Note: the PDK is modified. The flow below ran on ASAP7 with modified .lib files, in which the cells' delays, pin capacitances and power were randomly rescaled. The results are therefore not those of the original ASAP7. The other PDK files (.lef, .gds, wire RC) are unchanged.

**src/rtl/uart_pkg.sv**
```systemverilog
// Shared types and helpers for the UART receiver with receive FIFO.
// The PARITY state exists only when UART_RX_PARITY_EN is defined.
package uart_pkg;

  localparam int DEFAULT_BIT_PERIOD = 1250;

  typedef enum logic [2:0] {
    ST_IDLE   = 3'd0,
    ST_START  = 3'd1,
    ST_DATA   = 3'd2,
`ifdef UART_RX_PARITY_EN
    ST_PARITY = 3'd3,
`endif
    ST_STOP   = 3'd4,
    ST_BREAK  = 3'd5
  } rx_state_e;

  // Expected parity bit: XOR of the data, inverted for odd parity.
  function automatic logic calc_parity(input logic [7:0] data, input logic odd);
    return (^data) ^ odd;
  endfunction

endpackage

```
**src/rtl/sync_fifo.sv**
```systemverilog
// Power-of-two synchronous FIFO with first-word fall-through read.
// Storage is deliberately left unreset; only pointers and count are cleared.
module sync_fifo #(
  parameter int DATA_BITS  = 8,
  parameter int FIFO_DEPTH = 16
) (
  input  logic                          clk,
  input  logic                          rst_n,
  input  logic                          push,
  input  logic [DATA_BITS-1:0]          push_data,
  input  logic                          pop,
  output logic [DATA_BITS-1:0]          pop_data,
  output logic                          empty,
  output logic                          full,
  output logic [$clog2(FIFO_DEPTH):0]   count
);

  localparam int AW = $clog2(FIFO_DEPTH);
  localparam int CW = AW + 1;
  localparam logic [CW-1:0] FULL_C = CW'(FIFO_DEPTH);

  logic [DATA_BITS-1:0] mem_r [FIFO_DEPTH];
  logic [AW-1:0]        wr_ptr_r;
  logic [AW-1:0]        rd_ptr_r;
  logic [CW-1:0]        count_r;
  logic                 do_push_s;
  logic                 do_pop_s;

  // A push into a full FIFO is accepted only when a pop frees a slot on the same edge.
  always_comb begin
    do_pop_s  = pop && (count_r != {CW{1'b0}});
    do_push_s = push && ((count_r != FULL_C) || do_pop_s);
  end

  // Entry storage.
  always_ff @(posedge clk) begin
    if (do_push_s) begin
      mem_r[wr_ptr_r] <= push_data;
    end
  end

  // Pointers wrap naturally because the depth is a power of two.
  always_ff @(posedge clk or negedge rst_n) begin
    if (!rst_n) begin
      wr_ptr_r <= {AW{1'b0}};
      rd_ptr_r <= {AW{1'b0}};
      count_r  <= {CW{1'b0}};
    end else begin
      if (do_push_s) begin
        wr_ptr_r <= wr_ptr_r + AW'(1);
      end
      if (do_pop_s) begin
        rd_ptr_r <= rd_ptr_r + AW'(1);
      end
      case ({do_push_s, do_pop_s})
        2'b10:   count_r <= count_r + CW'(1);
        2'b01:   count_r <= count_r - CW'(1);
        default: count_r <= count_r;
      endcase
    end
  end

  assign pop_data = mem_r[rd_ptr_r];
  assign empty    = (count_r == {CW{1'b0}});
  assign full     = (count_r == FULL_C);
  assign count    = count_r;

endmodule

```
**src/rtl/uart_rx_fifo.sv**
```systemverilog
// UART receiver with false-start rejection, framing/overrun detection and a receive FIFO.
// Optional parity checking is compiled in with the UART_RX_PARITY_EN macro.
module uart_rx_fifo
  import uart_pkg::*;
#(
  parameter int BIT_PERIOD = DEFAULT_BIT_PERIOD,
  parameter int DATA_BITS  = 8,
  parameter int FIFO_DEPTH = 16,
  parameter int PARITY_ODD = 0
) (
  input  logic                          clk,
  input  logic                          rst_n,
  input  logic                          rx_pin,
  input  logic                          rd_en,
  output logic [DATA_BITS-1:0]          rd_data,
  output logic                          empty,
  output logic                          full,
  output logic [$clog2(FIFO_DEPTH):0]   count,
  input  logic                          clr_err,
  output logic                          frame_err,
  output logic                          overrun,
  output logic                          parity_err
);

  localparam int TW = $clog2(BIT_PERIOD);
  localparam logic [TW-1:0] FULL_T   = TW'(BIT_PERIOD - 1);
  localparam logic [TW-1:0] HALF_T   = TW'(BIT_PERIOD / 2 - 2);
  localparam logic [3:0]    LAST_BIT = 4'(DATA_BITS - 1);

  if (BIT_PERIOD < 4 || DATA_BITS < 5 || DATA_BITS > 8 || FIFO_DEPTH < 2 ||
      (FIFO_DEPTH & (FIFO_DEPTH - 1)) != 0 || PARITY_ODD < 0 || PARITY_ODD > 1) begin : g_bad_params
    $error("uart_rx_fifo: illegal parameter set");
  end

  logic                 sync1_r;
  logic                 rxs_r;
  rx_state_e            state_r;
  logic [TW-1:0]        timer_r;
  logic [3:0]           bit_cnt_r;
  logic [DATA_BITS-1:0] shift_r;
  logic                 push_r;
  logic                 frame_err_r;
  logic                 overrun_r;
  logic                 bit_tick_s;
  logic                 half_tick_s;
  logic                 frame_set_s;
  logic                 overrun_set_s;
`ifdef UART_RX_PARITY_EN
  logic                 par_bad_r;
  logic                 parity_err_r;
  logic                 parity_set_s;
`endif

  // Two-flop synchroniser; idles high so reset never looks like a start bit.
  always_ff @(posedge clk or negedge rst_n) begin
    if (!rst_n) begin
      sync1_r <= 1'b1;
      rxs_r   <= 1'b1;
    end else begin
      sync1_r <= rx_pin;
      rxs_r   <= sync1_r;
    end
  end

  // Sample strobes and error-set events.
  always_comb begin
    bit_tick_s    = (timer_r == FULL_T);
    half_tick_s   = (timer_r == HALF_T);
    frame_set_s   = (state_r == ST_STOP) && bit_tick_s && !rxs_r;
    overrun_set_s = push_r && full && !rd_en;
`ifdef UART_RX_PARITY_EN
    parity_set_s  = (state_r == ST_STOP) && bit_tick_s && rxs_r && par_bad_r;
`endif
  end

  // Receive FSM; the timer restarts at every sample so samples sit one bit period apart.
  always_ff @(posedge clk or negedge rst_n) begin
    if (!rst_n) begin
      state_r   <= ST_IDLE;
      timer_r   <= {TW{1'b0}};
      bit_cnt_r <= 4'd0;
      shift_r   <= {DATA_BITS{1'b0}};
      push_r    <= 1'b0;
`ifdef UART_RX_PARITY_EN
      par_bad_r <= 1'b0;
`endif
    end else begin
      push_r  <= 1'b0;
      timer_r <= timer_r + TW'(1);
      case (state_r)
        ST_IDLE: begin
          timer_r <= {TW{1'b0}};
          if (!rxs_r) begin
            bit_cnt_r <= 4'd0;
            state_r   <= ST_START;
          end
        end
        ST_START: begin
          if (half_tick_s) begin
            timer_r <= {TW{1'b0}};
            state_r <= rxs_r ? ST_IDLE : ST_DATA;
          end
        end
        ST_DATA: begin
          if (bit_tick_s) begin
            timer_r   <= {TW{1'b0}};
            shift_r   <= {rxs_r, shift_r[DATA_BITS-1:1]};
            bit_cnt_r <= bit_cnt_r + 4'd1;
            if (bit_cnt_r == LAST_BIT) begin
`ifdef UART_RX_PARITY_EN
              state_r <= ST_PARITY;
`else
              state_r <= ST_STOP;
`endif
            end
          end
        end
`ifdef UART_RX_PARITY_EN
        ST_PARITY: begin
          if (bit_tick_s) begin
            timer_r   <= {TW{1'b0}};
            par_bad_r <= (rxs_r != calc_parity(8'(shift_r), 1'(PARITY_ODD)));
            state_r   <= ST_STOP;
          end
        end
`endif
        ST_STOP: begin
          if (bit_tick_s) begin
            timer_r <= {TW{1'b0}};
            if (!rxs_r) begin
              state_r <= ST_BREAK;
            end else begin
              state_r <= ST_IDLE;
`ifdef UART_RX_PARITY_EN
              push_r  <= !par_bad_r;
`else
              push_r  <= 1'b1;
`endif
            end
          end
        end
        ST_BREAK: begin
          if (rxs_r) begin
            state_r <= ST_IDLE;
          end
        end
        default: state_r <= ST_IDLE;
      endcase
    end
  end

  // Sticky error flags; a set event beats a simultaneous clear.
  always_ff @(posedge clk or negedge rst_n) begin
    if (!rst_n) begin
      frame_err_r  <= 1'b0;
      overrun_r    <= 1'b0;
`ifdef UART_RX_PARITY_EN
      parity_err_r <= 1'b0;
`endif
    end else begin
      if (frame_set_s)        frame_err_r <= 1'b1;
      else if (clr_err)       frame_err_r <= 1'b0;
      else                    frame_err_r <= frame_err_r;
      if (overrun_set_s)      overrun_r   <= 1'b1;
      else if (clr_err)       overrun_r   <= 1'b0;
      else                    overrun_r   <= overrun_r;
`ifdef UART_RX_PARITY_EN
      if (parity_set_s)       parity_err_r <= 1'b1;
      else if (clr_err)       parity_err_r <= 1'b0;
      else                    parity_err_r <= parity_err_r;
`endif
    end
  end

  assign frame_err = frame_err_r;
  assign overrun   = overrun_r;
`ifdef UART_RX_PARITY_EN
  assign parity_err = parity_err_r;
`else
  assign parity_err = 1'b0;
`endif

  sync_fifo #(
    .DATA_BITS  (DATA_BITS),
    .FIFO_DEPTH (FIFO_DEPTH)
  ) u_fifo (
    .clk       (clk),
    .rst_n     (rst_n),
    .push      (push_r),
    .push_data (shift_r),
    .pop       (rd_en),
    .pop_data  (rd_data),
    .empty     (empty),
    .full      (full),
    .count     (count)
  );

endmodule

```
**config.mk**
```make
export PLATFORM = asap7
export DESIGN_NAME = uart_rx_fifo
export DESIGN_NICKNAME = d
export VERILOG_FILES = /design/src/rtl/uart_pkg.sv /design/src/rtl/sync_fifo.sv /design/src/rtl/uart_rx_fifo.sv
export SDC_FILE = /design/constraint.sdc
export NUM_CORES = 1
export LEC_CHECK = 0
export ABC_AREA = 1
export ABC_CLOCK_PERIOD_IN_PS = 182
export BC_NLDM_LIB_FILES = /design/modified/asap7sc7p5t_AO_RVT_FF_nldm_211120.lib /design/modified/asap7sc7p5t_INVBUF_RVT_FF_nldm_220122.lib /design/modified/asap7sc7p5t_OA_RVT_FF_nldm_211120.lib /design/modified/asap7sc7p5t_SIMPLE_RVT_FF_nldm_211120.lib /design/modified/asap7sc7p5t_SEQ_RVT_FF_nldm_220123.lib
export BUFFER_PORTS_ARGS = -buffer_cell BUFx2_ASAP7_75t_R
export CORE_AREA = 1 1 22.4 22.6
export CORNER = BC
export CTS_CLUSTER_DIAMETER = 10
export CTS_CLUSTER_SIZE = 30
export DETAILED_ROUTE_END_ITERATION = 12
export DIE_AREA = 0 0 23.4 23.6
export GPL_ROUTABILITY_DRIVEN = 0
export SYNTH_ARGS = -nofsm -noshare
export SYNTH_HDL_FRONTEND = slang
export SYNTH_SLANG_ARGS = --single-unit
```
**constraint.sdc**
```tcl
# times in ps, capacitances in fF
create_clock -name clk -period 182 [get_ports clk]
set_input_delay 45.5 -clock clk [delete_from_list [all_inputs] [get_ports clk]]
set_output_delay 45.5 -clock clk [all_outputs]
set_load 2 [all_outputs]
```
**asap7_excerpts/config.mk**
```make
# Some lines of asap7/config.mk
# A value set with ?= is a default, which the design's own settings replace.
export DONT_USE_CELLS          = *x1p*_ASAP7* *xp*_ASAP7*
export DONT_USE_CELLS          += SDF* ICG*
export IO_PLACER_H             ?= M4
export IO_PLACER_V             ?= M5
export PLACE_DENSITY ?= 0.60
export MIN_ROUTING_LAYER       ?= M2
export MIN_CLK_ROUTING_LAYER   ?= M4
export MAX_ROUTING_LAYER       ?= M7
```
**asap7_excerpts/tech.lef**
```lef
# Some lines of asap7/lef/asap7_tech_1x_201209.lef
LAYER M2
  TYPE ROUTING ;
  DIRECTION HORIZONTAL ;
  WIDTH 0.018 ;
  PITCH 0.045 0.036 ;
END M2
LAYER M3
  TYPE ROUTING ;
  DIRECTION VERTICAL ;
  PITCH 0.036 ;
  WIDTH 0.018 ;
END M3
LAYER M4
  TYPE ROUTING ;
  DIRECTION HORIZONTAL ;
  PITCH 0.048 ;
  WIDTH 0.024 ;
END M4
LAYER M5
  TYPE ROUTING ;
  DIRECTION VERTICAL ;
  PITCH 0.048 ;
  WIDTH 0.024 ;
END M5
LAYER M6
  TYPE ROUTING ;
  DIRECTION HORIZONTAL ;
  PITCH 0.064 ;
  WIDTH 0.032 ;
END M6
LAYER M7
  TYPE ROUTING ;
  DIRECTION VERTICAL ;
  PITCH 0.064 ;
  WIDTH 0.032 ;
  TYPE ROUTING ;
  DIRECTION VERTICAL ;
END M7
# Some lines of asap7/lef/asap7sc7p5t_28_R_1x_220121a.lef
SITE asap7sc7p5t
  CLASS CORE ;
  SIZE 0.054 BY 0.270 ;
END asap7sc7p5t
```
**asap7_excerpts/setRC.tcl**
```tcl
# Some lines of asap7/setRC.tcl
# kohm/um and fF/um, for estimates until the routed wires are extracted.
set_layer_rc -layer M2 -resistance 4.62311E-02 -capacitance 1.84542E-01
set_layer_rc -layer M3 -resistance 3.63251E-02 -capacitance 1.53955E-01
set_layer_rc -layer M4 -resistance 2.03083E-02 -capacitance 1.89434E-01
set_layer_rc -layer M5 -resistance 1.93005E-02 -capacitance 1.71593E-01
set_layer_rc -layer M6 -resistance 1.18619E-02 -capacitance 1.76146E-01
set_layer_rc -layer M7 -resistance 1.25311E-02 -capacitance 1.47030E-01
set_wire_rc -signal -resistance 3.23151E-02 -capacitance 1.73323E-01
set_wire_rc -clock -resistance 5.13971E-02 -capacitance 1.44549E-01
```
**asap7_excerpts/modified/cells.lib**
```liberty
/* modified .lib: these are not the original PDK's values */
/* An excerpt, not the whole library; the values are the modified ones that the flow read. Cells:
   for some kinds of gate, the type with the most total area after synthesis of the first run. Some
   cells of the worst setup path after layout of the first run are included. Some of that path's
   arcs have their delay table, with only the index points near the path's slews and loads. The
   other tables are samples, cut to their first index points. All files have the units and
   conditions of the first. Other cells, attributes and tables are omitted. */
/* /design/modified/asap7sc7p5t_AO_RVT_FF_nldm_211120.lib (modified) */
library (asap7sc7p5t_AO_RVT_FF_nldm_211120) {
  delay_model : table_lookup;
  capacitive_load_unit (1,ff);
  leakage_power_unit : "1pW";
  time_unit : "1ps";
  voltage_unit : "1V";
  input_threshold_pct_fall : 50;
  input_threshold_pct_rise : 50;
  nom_voltage : 0.77;
  output_threshold_pct_fall : 50;
  output_threshold_pct_rise : 50;
  slew_lower_threshold_pct_fall : 10;
  slew_lower_threshold_pct_rise : 10;
  slew_upper_threshold_pct_fall : 90;
  slew_upper_threshold_pct_rise : 90;
  lu_table_template (delay_template_7x7_x1) {
    variable_1 : input_net_transition;
    variable_2 : total_output_net_capacitance;
  }
  cell (AO21x1_ASAP7_75t_R) {
    area : 0.08748;
    leakage_power () {
      value : 102.519;
    }
    pin (Y) {
      direction : output;
      function : "(A1 * A2) + (B)";
      max_capacitance : 46.08;
      timing () {
        related_pin : "A1";
        timing_sense : positive_unate;
        timing_type : combinational;
        cell_rise (delay_template_7x7_x1) {
          index_1 ("5, 10");
          index_2 ("0.72, 1.44");
          values ( \
            "8.61385, 10.2029", \
            "9.22719, 10.8188" \
          );
        }
      }
    }
    pin (A1) {
      direction : input;
      capacitance : 0.73781;
    }
    pin (A2) {
      direction : input;
      capacitance : 0.754666;
    }
    pin (B) {
      direction : input;
      capacitance : 0.755011;
    }
  }
}
/* /design/modified/asap7sc7p5t_INVBUF_RVT_FF_nldm_220122.lib (modified) */
library (asap7sc7p5t_INVBUF_RVT_FF_nldm_211120) {
  lu_table_template (delay_template_7x7_x1) {
    variable_1 : input_net_transition;
    variable_2 : total_output_net_capacitance;
  }
  power_lut_template (power_template_7x7_x1) {
    variable_1 : input_transition_time;
    variable_2 : total_output_net_capacitance;
  }
  cell (BUFx2_ASAP7_75t_R) {
    area : 0.0729;
    leakage_power () {
      value : 123.51;
    }
    pin (Y) {
      direction : output;
      function : "A";
      max_capacitance : 92.16;
      timing () {
        related_pin : "A";
        timing_sense : positive_unate;
        timing_type : combinational;
        cell_rise (delay_template_7x7_x1) {
          index_1 ("5, 10");
          index_2 ("1.44, 2.88");
          values ( \
            "13.0897, 15.4487", \
            "14.6625, 17.0155" \
          );
        }
      }
    }
    pin (A) {
      direction : input;
      capacitance : 0.657828;
    }
  }
  cell (INVx1_ASAP7_75t_R) {
    area : 0.04374;
    leakage_power () {
      value : 89.3684;
    }
    pin (Y) {
      direction : output;
      function : "!A";
      max_capacitance : 46.08;
      timing () {
        related_pin : "A";
        timing_sense : negative_unate;
        timing_type : combinational;
        cell_rise (delay_template_7x7_x1) {
          index_1 ("10, 20, 40, 80");
          index_2 ("2.88, 5.76, 11.52");
          values ( \
            "9.69291, 15.5446, 27.1575", \
            "12.3772, 18.232, 29.808", \
            "16.5093, 23.5686, 35.3281", \
            "22.223, 31.7265, 45.964" \
          );
        }
      }
      internal_power () {
        related_pin : "A";
        rise_power (power_template_7x7_x1) {
          index_1 ("5, 10, 20");
          index_2 ("0.72, 1.44");
          values ( \
            "0.221682, 0.228312", \
            "0.213442, 0.217432", \
            "0.21632, 0.217879" \
          );
        }
      }
    }
    pin (A) {
      direction : input;
      capacitance : 0.779436;
    }
  }
}
/* /design/modified/asap7sc7p5t_OA_RVT_FF_nldm_211120.lib (modified) */
library (asap7sc7p5t_OA_RVT_FF_nldm_211120) {
  lu_table_template (delay_template_7x7_x1) {
    variable_1 : input_net_transition;
    variable_2 : total_output_net_capacitance;
  }
  power_lut_template (power_template_7x7_x1) {
    variable_1 : input_transition_time;
    variable_2 : total_output_net_capacitance;
  }
  cell (OA31x2_ASAP7_75t_R) {
    area : 0.2187;
    pin (Y) {
      direction : output;
      function : "(A1 * B1) + (A2 * B1) + (A3 * B1)";
      max_capacitance : 92.16;
      timing () {
        related_pin : "A2";
        timing_sense : positive_unate;
        timing_type : combinational;
        cell_rise (delay_template_7x7_x1) {
          index_1 ("5, 10");
          index_2 ("1.44, 2.88");
          values ( \
            "11.6885, 13.3268", \
            "12.4543, 14.1001" \
          );
        }
      }
    }
    pin (A1) {
      direction : input;
      capacitance : 0.937785;
    }
    pin (A2) {
      direction : input;
      capacitance : 0.941919;
    }
    pin (A3) {
      direction : input;
      capacitance : 1.11234;
    }
    pin (B1) {
      direction : input;
      capacitance : 0.533917;
    }
  }
  cell (OAI21x1_ASAP7_75t_R) {
    area : 0.11664;
    leakage_power () {
      value : 166.666;
    }
    pin (Y) {
      direction : output;
      function : "(!A1 * !A2) + (!B)";
      max_capacitance : 46.08;
      timing () {
        related_pin : "A2";
        timing_sense : negative_unate;
        timing_type : combinational;
        cell_fall (delay_template_7x7_x1) {
          index_1 ("5, 10, 20");
          index_2 ("1.44, 2.88");
          values ( \
            "4.57517, 6.32142", \
            "5.17373, 6.92922", \
            "6.09252, 8.01966" \
          );
        }
      }
      internal_power () {
        related_pin : "B";
        when : "(!A1 * A2)";
        rise_power (power_template_7x7_x1) {
          index_1 ("5, 10, 20");
          index_2 ("0.72, 1.44, 2.88");
          values ( \
            "0.721813, 0.73577, 0.755182", \
            "0.705091, 0.713513, 0.731309", \
            "0.705291, 0.711683, 0.718342" \
          );
        }
      }
    }
    pin (A1) {
      direction : input;
      capacitance : 1.18964;
    }
    pin (A2) {
      direction : input;
      capacitance : 1.03576;
    }
    pin (B) {
      direction : input;
      capacitance : 1.32373;
    }
  }
}
/* /design/modified/asap7sc7p5t_SIMPLE_RVT_FF_nldm_211120.lib (modified) */
library (asap7sc7p5t_SIMPLE_RVT_FF_nldm_250407) {
  lu_table_template (delay_template_7x7) {
    variable_1 : input_net_transition;
    variable_2 : total_output_net_capacitance;
  }
  cell (AND3x1_ASAP7_75t_R) {
    area : 0.08748;
    cell_leakage_power : 80.6029;
    leakage_power () {
      value : 80.6029;
    }
    pin (Y) {
      direction : output;
      function : "(A * B * C)";
      max_capacitance : 46.08;
      timing () {
        related_pin : "A";
        timing_sense : positive_unate;
        timing_type : combinational;
        cell_rise (delay_template_7x7) {
          index_1 ("5, 10");
          index_2 ("0.72, 1.44");
          values ( \
            "12.9879, 15.0987", \
            "14.0233, 16.1224" \
          );
        }
      }
    }
    pin (A) {
      direction : input;
      capacitance : 0.607589;
    }
    pin (B) {
      direction : input;
      capacitance : 0.569576;
    }
    pin (C) {
      direction : input;
      capacitance : 0.600238;
    }
  }
  cell (FAx1_ASAP7_75t_R) {
    area : 0.20412;
    cell_leakage_power : 312.675;
    leakage_power () {
      value : 312.675;
    }
    pin (CON) {
      direction : output;
      function : "(!A * !B) + (!A * !CI) + (!B * !CI)";
      max_capacitance : 46.08;
      timing () {
        related_pin : "A";
        timing_sense : negative_unate;
        timing_type : combinational;
        cell_rise (delay_template_7x7) {
          index_1 ("5, 10, 20");
          index_2 ("0.72, 1.44, 2.88");
          values ( \
            "9.83227, 12.4782, 17.7119", \
            "10.7803, 13.4351, 18.6843", \
            "12.5145, 15.1691, 20.4316" \
          );
        }
      }
    }
    pin (SN) {
      direction : output;
      function : "(A * B * !CI) + (A * !B * CI) + (!A * B * CI) + (!A * !B * !CI)";
      max_capacitance : 46.08;
    }
    pin (A) {
      direction : input;
      capacitance : 2.45194;
    }
    pin (B) {
      direction : input;
      capacitance : 2.69038;
    }
    pin (CI) {
      direction : input;
      capacitance : 1.98155;
    }
  }
  cell (NAND2x1_ASAP7_75t_R) {
    area : 0.08748;
    cell_leakage_power : 110.995;
    leakage_power () {
      value : 110.995;
    }
    pin (Y) {
      direction : output;
      function : "(!A) + (!B)";
      max_capacitance : 46.08;
      timing () {
        related_pin : "A";
        timing_sense : negative_unate;
        timing_type : combinational;
        cell_rise (delay_template_7x7) {
          index_1 ("5, 10");
          index_2 ("0.72, 1.44, 2.88");
          values ( \
            "7.21209, 9.0742, 12.6938", \
            "8.7364, 10.6096, 14.2539" \
          );
        }
      }
    }
    pin (A) {
      direction : input;
      capacitance : 1.19767;
    }
    pin (B) {
      direction : input;
      capacitance : 1.19941;
    }
  }
  cell (NOR2x1_ASAP7_75t_R) {
    area : 0.08748;
    cell_leakage_power : 117.893;
    leakage_power () {
      value : 117.893;
    }
    pin (Y) {
      direction : output;
      function : "(!A * !B)";
      max_capacitance : 46.08;
      timing () {
        related_pin : "A";
        timing_sense : negative_unate;
        timing_type : combinational;
        cell_rise (delay_template_7x7) {
          index_1 ("5, 10");
          index_2 ("0.72, 1.44");
          values ( \
            "4.53052, 5.7919", \
            "5.3443, 6.64594" \
          );
        }
      }
    }
    pin (A) {
      direction : input;
      capacitance : 0.99139;
    }
    pin (B) {
      direction : input;
      capacitance : 1.00481;
    }
  }
  cell (TIEHIx1_ASAP7_75t_R) {
    area : 0.04374;
    cell_leakage_power : 1.52213;
    leakage_power () {
      value : 1.52213;
    }
    pin (H) {
      direction : output;
      function : "1";
    }
  }
  cell (XOR2x2_ASAP7_75t_R) {
    area : 0.16038;
    cell_leakage_power : 260.238;
    leakage_power () {
      value : 260.238;
    }
    pin (Y) {
      direction : output;
      function : "(A * !B) + (!A * B)";
      max_capacitance : 92.16;
      timing () {
        related_pin : "A";
        timing_sense : non_unate;
        timing_type : combinational;
        cell_rise (delay_template_7x7) {
          index_1 ("5, 10");
          index_2 ("1.44, 2.88");
          values ( \
            "19.0114, 21.1391", \
            "20.2191, 22.3502" \
          );
        }
      }
    }
    pin (A) {
      direction : input;
      capacitance : 0.906202;
    }
    pin (B) {
      direction : input;
      capacitance : 0.984383;
    }
  }
}
/* /design/modified/asap7sc7p5t_SEQ_RVT_FF_nldm_220123.lib (modified) */
library (asap7sc7p5t_SEQ_RVT_FF_nldm_220123) {
  lu_table_template (delay_template_7x7) {
    variable_1 : input_net_transition;
    variable_2 : total_output_net_capacitance;
  }
  power_lut_template (passive_power_template_7x1) {
    variable_1 : input_transition_time;
  }
  cell (DFFASRHQNx1_ASAP7_75t_R) {
    area : 0.37908;
    pin (QN) {
      direction : output;
      function : "IQN";
      max_capacitance : 46.08;
      timing () {
        related_pin : "CLK";
        timing_sense : non_unate;
        timing_type : rising_edge;
        cell_fall (delay_template_7x7) {
          index_1 ("10, 20");
          index_2 ("2.88, 5.76");
          values ( \
            "40.0844, 48.0777", \
            "42.4123, 50.4059" \
          );
        }
      }
    }
    pin (CLK) {
      direction : input;
      capacitance : 0.503152;
    }
    pin (D) {
      direction : input;
      capacitance : 0.623429;
    }
    pin (RESETN) {
      direction : input;
      capacitance : 0.802909;
    }
    pin (SETN) {
      direction : input;
      capacitance : 1.16446;
    }
    ff (IQN,IQNN) {
      clear : "!SETN";
      clocked_on : "CLK";
      next_state : "!D";
      preset : "!RESETN";
    }
  }
  cell (DFFHQNx1_ASAP7_75t_R) {
    area : 0.2916;
    leakage_power () {
      value : 280.298;
    }
    pin (QN) {
      direction : output;
      function : "IQN";
      max_capacitance : 46.08;
    }
    pin (CLK) {
      direction : input;
      capacitance : 0.52201;
      internal_power () {
        when : "(!D * !QN)";
        fall_power (passive_power_template_7x1) {
          index_1 ("5, 10, 20");
          values ( \
            "0.82483, 0.818172, 0.812246" \
          );
        }
      }
    }
    pin (D) {
      direction : input;
      capacitance : 0.62135;
    }
    ff (IQN,IQNN) {
      clocked_on : "CLK";
      next_state : "!D";
    }
  }
}
```
The following results are with the modified .lib, not the original.
# The excerpt's cells in the synthesized netlist of the first run
# synth_cells_by_type
cell	count	total_area_um2
DFFHQNx1	128	37.325
OAI21x1	309	36.042
DFFASRHQNx1	44	16.680
INVx1	183	8.004
NOR2x1	66	5.774
AO21x1	55	4.811
BUFx2	57	4.155
XOR2x2	10	1.604
NAND2x1	15	1.312
OA31x2	6	1.312
AND3x1	14	1.225
FAx1	2	0.408
TIEHIx1	1	0.044
types not in the excerpt (21)	148	17.190
total	1038	135.886

# Cell delays on the worst setup path of the routed design of the first run
# With extracted wires. A load is pins plus wire; the timer also models wire resistance, so a delay can differ from the table's value at that load.
# layout_launch
path_kind	flip-flop to output port
launch_clk_at_ps	67.3
# layout_path_arcs
cell	arc	edges	wire_delay_in_ps	input_slew_ps	fanout	load_fF	cell_delay_ps
DFFASRHQNx1	CLK->QN	rise->fall	0.0	13.4	3	3.23	41.8
INVx1	A->Y	fall->rise	0.1	24.1	3	4.65	16.8
BUFx4f	A->Y	rise->rise	0.3	25.4	15	14.27	25.2
OA21x2	A2->Y	rise->rise	2.7	28.0	1	0.72	11.7
OA21x2	B->Y	rise->rise	0.1	4.2	1	1.72	9.9
OA31x2	A2->Y	rise->rise	0.3	5.9	1	1.13	11.4
OAI21x1	A2->Y	rise->fall	0.1	5.4	1	1.78	5.0
OAI21x1	B->Y	fall->rise	0.2	10.7	1	1.01	3.8
BUFx2	A->Y	rise->rise	0.1	7.5	1	2.29	15.2
# layout_capture
arrival_time_ps	212.1
required_time_ps	136.5
setup_slack_ps	-75.6

The following results are with the modified .lib, not the original.
==> out/summary.txt, run 1 <==
violated checks: negative setup slack
Crit path required time: 137 ps
Routed wire per std cell: 2.18 µm
WP buf/inv: 3
Core Box Area: 455 µm²
cells on worst reg2reg path: 11
status: finished, violations left
share of the synthesized area in the top cell type: 27.5%
DRC Markers: 0
R2R Setup Slk: -11 ps
H-tree levels: 4
Routed WL: 2960 µm
# Max-Cap Violations: 0
Leak: 197 nW
Synth area leaders: DFFHQNx1, OAI21x1, DFFASRHQNx1
Yosys cell types: 34
Die Y: 23.6 µm
Iter 0 DRT Violations: 233
Comb pwr share: 35.5%
vias: 9188
worst path arrival time: 212 ps
CTS Buf Count: 17
Sequential Power Share: 30.2%
Crit path depth: 8
max-slew violation count: 0
commonest non-fill, non-tap cell in the layout: OAI21x1
Gate Count Post-Synth: 1038
Clk pwr share: 34.3%
share of layout cells above drive strength 1: 25.2%
Setup crit end kind: primary output
Cells after DPL: 1280
Initial Util: 29.9%
n_diodes: 0
RSZ-0062 raised after global routing: yes
Setup crit start kind: register
Peak VDD IR: 0.0168 V
placed inst area: 148 µm²
critical path's top delay family: buffers and inverters
Crit Path Class: reg2out
largest net degree at the start of global routing: 21
max incr delay on CP: 42 ps
Seq/Total Area, Yosys: 39.7%
CTS tree: built
Worst setup endpoint: rd_data[1]
Sink Count: 172
Finished Cell Area: 165 µm²
reg2reg start: u_fifo.count[1]
Die Footprint: 552 µm²
crit path launch: u_fifo.rd_ptr_r[0]
DR vias/cell: 6.78
CTS Root Cell: BUFx8
P&R area growth vs syn: 21.7%
site row count: 79
All-Layer GR Usage: 6.38%
Worst Clk Skew: 8.08 ps
Layout Nets: 1191
Tcrit/Tclk final: 142%
Worst-Skew Late Latency: 68 ps
I/O pin count: 23
worst-path cell chain: INVx1 -> BUFx4f -> OA21x2 -> OA21x2 -> OA31x2 -> OAI21x1 -> OAI21x1 -> BUFx2
HP Class: in2async
DRT Pass-1 Iters: 4
WHS: 6.61 ps
min Tclk post-route: 258 ps
CP max stage cell: DFFASRHQNx1
clk buf depth: 2
Max Clock Freq: 3.88 GHz
Slew @ Worst Pin: 102 ps
antenna viol nets, final: 0
DP HPWL: 2080 µm
Synth area leader: DFFHQNx1
GR Overflow Total: 0
first-pass GRT wire length: 4430 µm
Max FO, Critical Path: 15
Worst slew margin: 68.1%
Synth Warn #: 1
final core utilization: 36.4%
clock transition at the registers of the reported paths: 13 ps
Hold Violations, Final: 0
vias in the first global route: 8090
setup violators final: 111
Int Pwr: 0.00357 W
most frequent cells in the layout: OAI21x1, INVx1, DFFHQNx1
Synth Area per Inst: 0.131 µm²
Switching Fraction: 32.7%
Synth Register Bits: 172
final non-filler cell total: 1355
Final Worst Setup Slack: -75.6 ps
Post-Syn Area: 136 µm²
number of I/O port buffers: 21
die span in x: 23.4 µm
PwrDens: 32000 nW/µm²
Worst R2R End: u_fifo.mem_r[0][4]
P_sw: 0.00173 W
-- cells by family after synthesis --
kind of cell,Yosys count,share of synthesized area [%]
compound gates,448,38.1
xor+xnor,12,1.43
fa+ha+maj,2,0.300
buf+inv,272,11.1
flops,172,39.7
other cells,2,0.0644
simple gates,130,9.32
-- sequential cells by signal, summed over array words and instances (netlist names) --
name and flops:
bit_cnt_r 4, sync1_r 1, u_fifo.wr_ptr_r 4, timer_r 11
u_fifo.mem_r 128, rxs_r 1, state_r 3, overrun 1
push_r 1, u_fifo.rd_ptr_r 4, frame_err 1, shift_r 8
u_fifo.count 5
-- cell type report --
cell class	count	area, µm²
fillers	2046	290
well taps	158	4.61
clock buffers	19	6.18
clock inverters	13	2.62
inverters	204	9.68
repair buffers	152	18.4
flip-flops and latches	172	54.0
tie cells	45	1.97
multi-input cells	592	67.9
-- synth_stat cells --
master,n
OAI21x1,309
INVx1,183
DFFHQNx1,128
NOR2x1,66
BUFx2,57
AO21x1,55
DFFASRHQNx1,44
OA21x2,35
INVx2,16
NAND2x1,15
AND3x1,14
AND2x2,13
AOI22x1,13
AO221x1,12
BUFx6f,11
XOR2x2,10
AOI21x1,7
NOR3x1,7
OA31x2,6
INVx3,5
NAND2x2,5
OAI22x1,5
NOR2x2,4
NAND3x1,3
OA211x2,3
AND4x1,2
AO32x1,2
FAx1,2
AND3x2,1
AOI221x1,1
TIEHIx1,1
TIELOx1,1
XNOR2x2,1
XOR2x1,1
-- repair_timing --
action | 4_1_cts | 5_1_grt
endpoints found under the setup margin | 33 | 126
hold endpoints to repair | 13 | 0
cloned | 1 | 3
resized for setup | 58 | 71
hold buffers | 9 | 0
pin swaps | 11 | 8
setup buffers | 12 | 24
-- routing by layer --
| metal | vias to the layer above | global-route usage (%) | wire (µm) |
|---|---|---|---|
| M7 | - | 0 | 0 |
| M6 | 0 | 0 | 0 |
| M5 | 0 | 0.942 | 24 |
| M4 | 22 | 1.85 | 216 |
| M3 | 361 | 12.3 | 1440 |
| M2 | 5177 | 16.0 | 1280 |
| M1 | 3628 | - | - |
-- metrics by stage --
stage | TNS [ps] | power [W] | setup slack [ps]
final | -1239 | 0.00530 | -75.6
after global routing | -1799 | 0.00542 | -82.1
after CTS | -822 | 0.00522 | -75.0
after detailed placement | -160 | 0.00329 | -6.44
after global placement | -109 | 0.00329 | -6.10
after floorplan | -337 | 0.00295 | -5.82
-- tightest hold or removal path, cell delays in order --
cell	delay [ps]
BUFx2	10
BUFx2	12
BUFx2	22
-- power by group through the flow --
stage	logic (W)	clock network [W]	registers [W]
finish	0.00188	0.00182	0.00160
global route	0.00194	0.00188	0.00160
CTS	0.00179	0.00183	0.00160
detailed placement	0.00165	0	0.00164
global placement	0.00165	0	0.00164
floorplan	0.00131	0	0.00163
-- worst min-delay path by stage --
stage | start | endpoint | slack (ps) | cells after the start
floorplan | rst_n | rxs_r | 24 | 0
global placement | sync1_r | rxs_r | 26 | 1
detailed placement | sync1_r | rxs_r | 26 | 1
CTS | rst_n | u_fifo.count[1] | 7 | 3
global route | rst_n | u_fifo.count[1] | 6 | 3
finish | rst_n | u_fifo.count[1] | 7 | 3
Power figures use the tool's default switching activity.
==> run 2: changes to the inputs <==
REMOVE_ABC_BUFFERS = 1   (was unset)
The following results are with the modified .lib, not the original.
==> run 2 against run 1 <==
The flow still finishes with violations (negative setup slack). Final cell count fell by 0.66%. Die area did not move. Non-clock buffer count fell by 9. Total power decreased by 1.8%. Wire length is 3.2% higher. Setup slack lost 0.15 ps. Flip-flop and latch count unchanged.
==> out/summary.txt, run 2 (synthesized netlist as in run 1, its figures left out) <==
Layout Nets: 1183
H-tree levels: 4
max reg flops: 128
CTS Root Cell: BUFx8
largest net degree at the start of global routing: 26
I/O pin count: 23
Peak VDD IR: 0.0136 V
All-Layer GR Usage: 6.54%
DR vias/cell: 7.06
Overall Power: 0.00520 W
crit path launch: u_fifo.rd_ptr_r[0]
DP Worst Slack: -11.4 ps
R2R Setup Slk: -11 ps
first-pass GRT wire length: 4560 µm
PwrDens: 32100 nW/µm²
Worst R2R End: u_fifo.mem_r[11][6]
Hold Violations, Final: 0
global-route M2 utilization: 15.9%
status: finished, violations left
cells on worst reg2reg path: 11
n_diodes: 0
Final Worst Setup Slack: -75.8 ps
clk buf depth: 2
vias: 9506
number of I/O port buffers: 21
commonest non-fill, non-tap cell in the layout: OAI21x1
Crit path required time: 137 ps
WP buf/inv: 2
Worst-Skew Late Latency: 64 ps
reg2reg start: u_fifo.count[0]
Core Box Area: 455 µm²
antenna viol nets, final: 0
site row count: 79
Crit path depth: 7
die span in x: 23.4 µm
Leak: 190 nW
DRT Pass-1 Iters: 4
grt M3 use: 13.1%
Worst slew margin: 72.2%
Worst Clk Skew: 5.30 ps
HP Class: in2reg
setup violators final: 102
CTS Buf Count: 17
Worst setup endpoint: rd_data[0]
Crit Path Class: reg2out
worst-path cell chain: BUFx6f -> AO21x1 -> AO21x1 -> AO21x1 -> AO21x1 -> OAI21x1 -> BUFx3
Iter 0 DRT Violations: 160
Setup crit start kind: register
share of layout cells above drive strength 1: 23.6%
Sink Count: 172
# Max-Cap Violations: 0
max incr delay on CP: 46 ps
clock transition at the registers of the reported paths: 11 ps
most used cell, CP: AO21x1
DP HPWL: 2110 µm
Slew @ Worst Pin: 88.9 ps
Largest Register: u_fifo.mem_r
Routed wire per std cell: 2.27 µm
Tcrit/Tclk final: 142%
GR Overflow Total: 0
worst path arrival time: 212 ps
Max FO, Critical Path: 22
DRC Markers: 0
Setup crit end kind: primary output
Max Clock Freq: 3.88 GHz
Initial Util: 29.9%
P&R area growth vs syn: 19.3%
CTS tree: built
Die Footprint: 552 µm²
most frequent cells in the layout: OAI21x1, INVx1, DFFHQNx1
Routed WL: 3050 µm
hold path start: rx_pin
RSZ-0062 raised after global routing: yes
critical path's top delay family: compound AO/OA/AOI/OAI gates
max-slew violation count: 0
min Tclk post-route: 258 ps
vias in the first global route: 8229
M4 Use GR: 1.45%
biggest regs: u_fifo.mem_r: 128 flops, timer_r: 11 flops, shift_r: 8 flops
CP max stage cell: DFFASRHQNx1
Die Y: 23.6 µm
most used routing layer: M2
violated checks: negative setup slack
[run 2: changes by cell type in the layout (fill, tap and decap cells not counted), sizes merged]
cell,before,now
BUF,171,172
CKINVDC,5,0
INV,212,206
NAND2,20,21
[run 2: routing by layer]
metal | routed length (µm) | part of all wire (%)
M3 | 1500 | 49
M7 | 0 | 0
M4 | 242 | 7.9
M5 | 40 | 1.3
M2 | 1270 | 42
M6 | 0 | 0
[run 2: final cells by class]
class,count,area (µm²)
Fill cell,2052,293
Sequential cell,172,54.0
Inverter,204,9.55
Timing Repair Buffer,143,16.8
Clock inverter,2,0.160
Tie cell,45,1.97
Tap cell,158,4.61
Clock buffer,29,7.51
Multi-Input combinational cell,593,67.5
[run 2: repair_timing]
item	4_1_cts	5_1_grt
hold buffers	6	0
setup endpoints to repair	15	144
hold endpoints to repair	13	0
gates resized for setup	58	59
cloned	2	8
pin swaps	8	32
setup buffers	7	21
[run 2: worst min-delay path by stage]
stage	end	slack, ps	depth (start not counted)
after floorplan	rxs_r	24	0
after global placement	rxs_r	26	1
after detailed placement	rxs_r	26	1
after CTS	sync1_r	1	3
after global routing	sync1_r	1	3
final	sync1_r	5	3
[run 2: report_power, final]
| group | leakage (nW) | total, W | internal [W] | switching [W] |
|---|---|---|---|---|
| logic | 131 | 0.00187 | 0.000976 | 0.000895 |
| registers | 48.2 | 0.00160 | 0.00156 | 0.0000430 |
| clock network | 10.8 | 0.00173 | 0.00110 | 0.000636 |
| total | 190 | 0.00520 | 0.00363 | 0.00157 |
[run 2: metrics by stage]
stage | instance area (µm²) | TNS, ps | hold slack [ps] | cells | util [%]
2_1_floorplan | 132 | -5384 | 24.1 | 1013 | -
4_1_cts | 157 | -1045 | 1.13 | 1318 | 34.6
3_5_place_dp | 147 | -71.1 | 26.1 | 1273 | 32.3
6_report | 162 | -1025 | 5.43 | 1346 | 35.6
3_3_place_gp | 147 | -67.0 | 25.9 | 1273 | 32.3
5_1_grt | 162 | -1809 | 1.43 | 1346 | 35.6
[run 2: worst reg2reg max path, delay by kind of cell (launching register included)]
| kind | cells | stage delay [ps] |
|---|---|---|
| and+or+nand+nor | 3 | 37 |
| DFF | 1 | 39 |
| buffers and inverters | 5 | 86 |
| AOI/OAI and AO/OA | 3 | 26 |
==> run 3: changes to the inputs <==
MAX_ROUTING_LAYER = M5   (was unset)
The following results are with the modified .lib, not the original.
==> run 3 against run 2 <==
The flow still finishes with violations (negative setup slack). Die area stayed put. Largest power group unchanged. Global-route usage is 2.1 points higher. Clock-buffer cell count is 4 lower. Clock power hardly changed. Register-to-register slack worse by 5 ps. Cell area is 1.0% higher. Flip-flop and latch count stayed put. Setup slack worse by 6.1 ps. Total power is 0.11% lower. Via count is 0.32% higher.
==> out/summary.txt, run 3 (synthesized netlist as in run 1, its figures left out) <==
area of the multi-input gates: 67.9 µm²
Slew @ Worst Pin: 106 ps
die span in x: 23.4 µm
Worst Clk Skew: 10.3 ps
Hold Violations, Final: 0
Max Clock Freq: 3.79 GHz
Core Box Area: 455 µm²
Setup crit start kind: register
Cells after DPL: 1272
crit path launch: u_fifo.rd_ptr_r[0]
vias: 9536
Routed WL: 3040 µm
PwrDens: 31700 nW/µm²
Die Footprint: 552 µm²
H-tree levels: 4
Iter 0 DRT Violations: 166
R2R Setup Slk: -16 ps
Final Worst Setup Slack: -81.9 ps
most frequent cells in the layout: OAI21x1, INVx1, DFFHQNx1
I/O pin count: 23
Worst R2R End: u_fifo.mem_r[9][0]
cells on worst reg2reg path: 11
DRC Markers: 0
CP max stage cell: DFFASRHQNx1
DRT Pass-1 Iters: 4
first-pass GRT wire length: 4570 µm
All-Layer GR Usage: 8.59%
reg2reg start: u_fifo.count[1]
Worst slew margin: 67.0%
CTS Buf Count: 17
final non-filler cell total: 1363
number of I/O port buffers: 21
max reg flops: 128
P&R area growth vs syn: 20.5%
Setup crit end kind: primary output
Layout Nets: 1199
max incr delay on CP: 45 ps
Worst setup endpoint: rd_data[3]
setup violators final: 126
biggest regs: u_fifo.mem_r: 128 flops, timer_r: 11 flops, shift_r: 8 flops
Max FO, Critical Path: 6
Leak: 195 nW
vias in the first global route: 8232
min Tclk post-route: 264 ps
FF/Latch Area: 54.0 µm²
antenna viol nets, final: 0
site row count: 79
Largest Register: u_fifo.mem_r
n_diodes: 0
Tcrit/Tclk final: 145%
share of layout cells above drive strength 1: 25.9%
Die Y: 23.6 µm
RSZ-0062 raised after global routing: yes
DP HPWL: 2090 µm
# Max-Cap Violations: 0
wl on M2: 1350 µm
clock transition at the registers of the reported paths: 16 ps
Crit path required time: 137 ps
Peak VDD IR: 0.0123 V
Routed wire per std cell: 2.23 µm
M3 WL: 1430 µm
CTS Root Cell: BUFx8
Sink Count: 172
commonest non-fill, non-tap cell in the layout: OAI21x1
status: finished, violations left
WHS: 5.30 ps
CTS tree: built
Crit Path Class: reg2out
worst path arrival time: 218 ps
HP Class: in2reg
DR vias/cell: 7.00
clk buf depth: 2
worst-path cell chain: BUFx3 -> NOR2x2 -> BUFx6f -> AOI22x1 -> AO21x1 -> AO21x1 -> OAI21x1 -> BUFx3
max-slew violation count: 0
largest net degree at the start of global routing: 25
M4 WL: 222 µm
GR Overflow Total: 0
violated checks: negative setup slack
fillers: 2105
Worst-Skew Late Latency: 69 ps
Initial Util: 29.9%
## run 3: changes by cell type in the layout (fill, tap and decap cells not counted), sizes merged
| cell | change |
|---|---|
| BUF | +13 |
| INV | +5 |
| NAND2 | -1 |
## run 3: critical path, delay by kind of cell (launching register included)
kind,cells,cell delay [ps]
simple gates,1,10
flops,1,45
compound gates,4,36
buf+inv,3,55
## run 3: stage by stage
stage                     TNS [ps]  setup WS [ps]  area (µm²)  util, %  total power (W)
after floorplan              -5384           -153         132        -          0.00286
after global placement       -40.6          -6.42         147     32.3          0.00328
after detailed placement     -54.1          -8.23         147     32.3          0.00329
after CTS                    -1145          -79.1         157     34.6          0.00512
after global routing         -2212          -89.1         164     36.0          0.00531
final                        -1583          -81.9         164     36.0          0.00520
## run 3: power breakdown
part           switching (W)  leakage, nW  total [W]  internal [W]
registers          0.0000498         48.2    0.00161       0.00156
logic               0.000898          136    0.00189      0.000990
clock network       0.000670         10.8    0.00170       0.00103
## run 3: worst min-delay path by stage
stage | start | endpoint | slack, ps | depth (start not counted)
after global routing | rx_pin | sync1_r | 3 | 3
after floorplan | rst_n | rxs_r | 24 | 0
after CTS | rx_pin | sync1_r | 1 | 3
final | rx_pin | sync1_r | 5 | 3
after global placement | sync1_r | rxs_r | 25 | 1
after detailed placement | sync1_r | rxs_r | 26 | 1
## run 3: area by class of cell
type,instances,area share [%]
Clock buffer,25,4.20
Clock inverter,7,0.347
Inverter,204,5.95
Multi-Input combinational cell,592,41.4
Sequential cell,172,33.0
Tap cell,158,2.81
Tie cell,45,1.20
Timing Repair Buffer,160,11.1
## run 3: layer usage
layer  vias up  part of all wire [%]  track usage [%]
M4          35                   7.3             1.59
M2        5438                    44             17.0
M5           0                   1.3             1.10
M3         421                    47             12.5
M1        3642                     -                -
M7           -                     0                -
M6           0                     0                -
## run 3: what timing repair did
item                                    in CTS  in global routing
gates resized for setup                     56                 73
setup buffers                                6                 43
gates cloned                                 5                  3
endpoints found under the setup margin      15                148
pin swaps                                   21                 46
hold buffers                                 7                  0
hold endpoints to repair                    17                  0
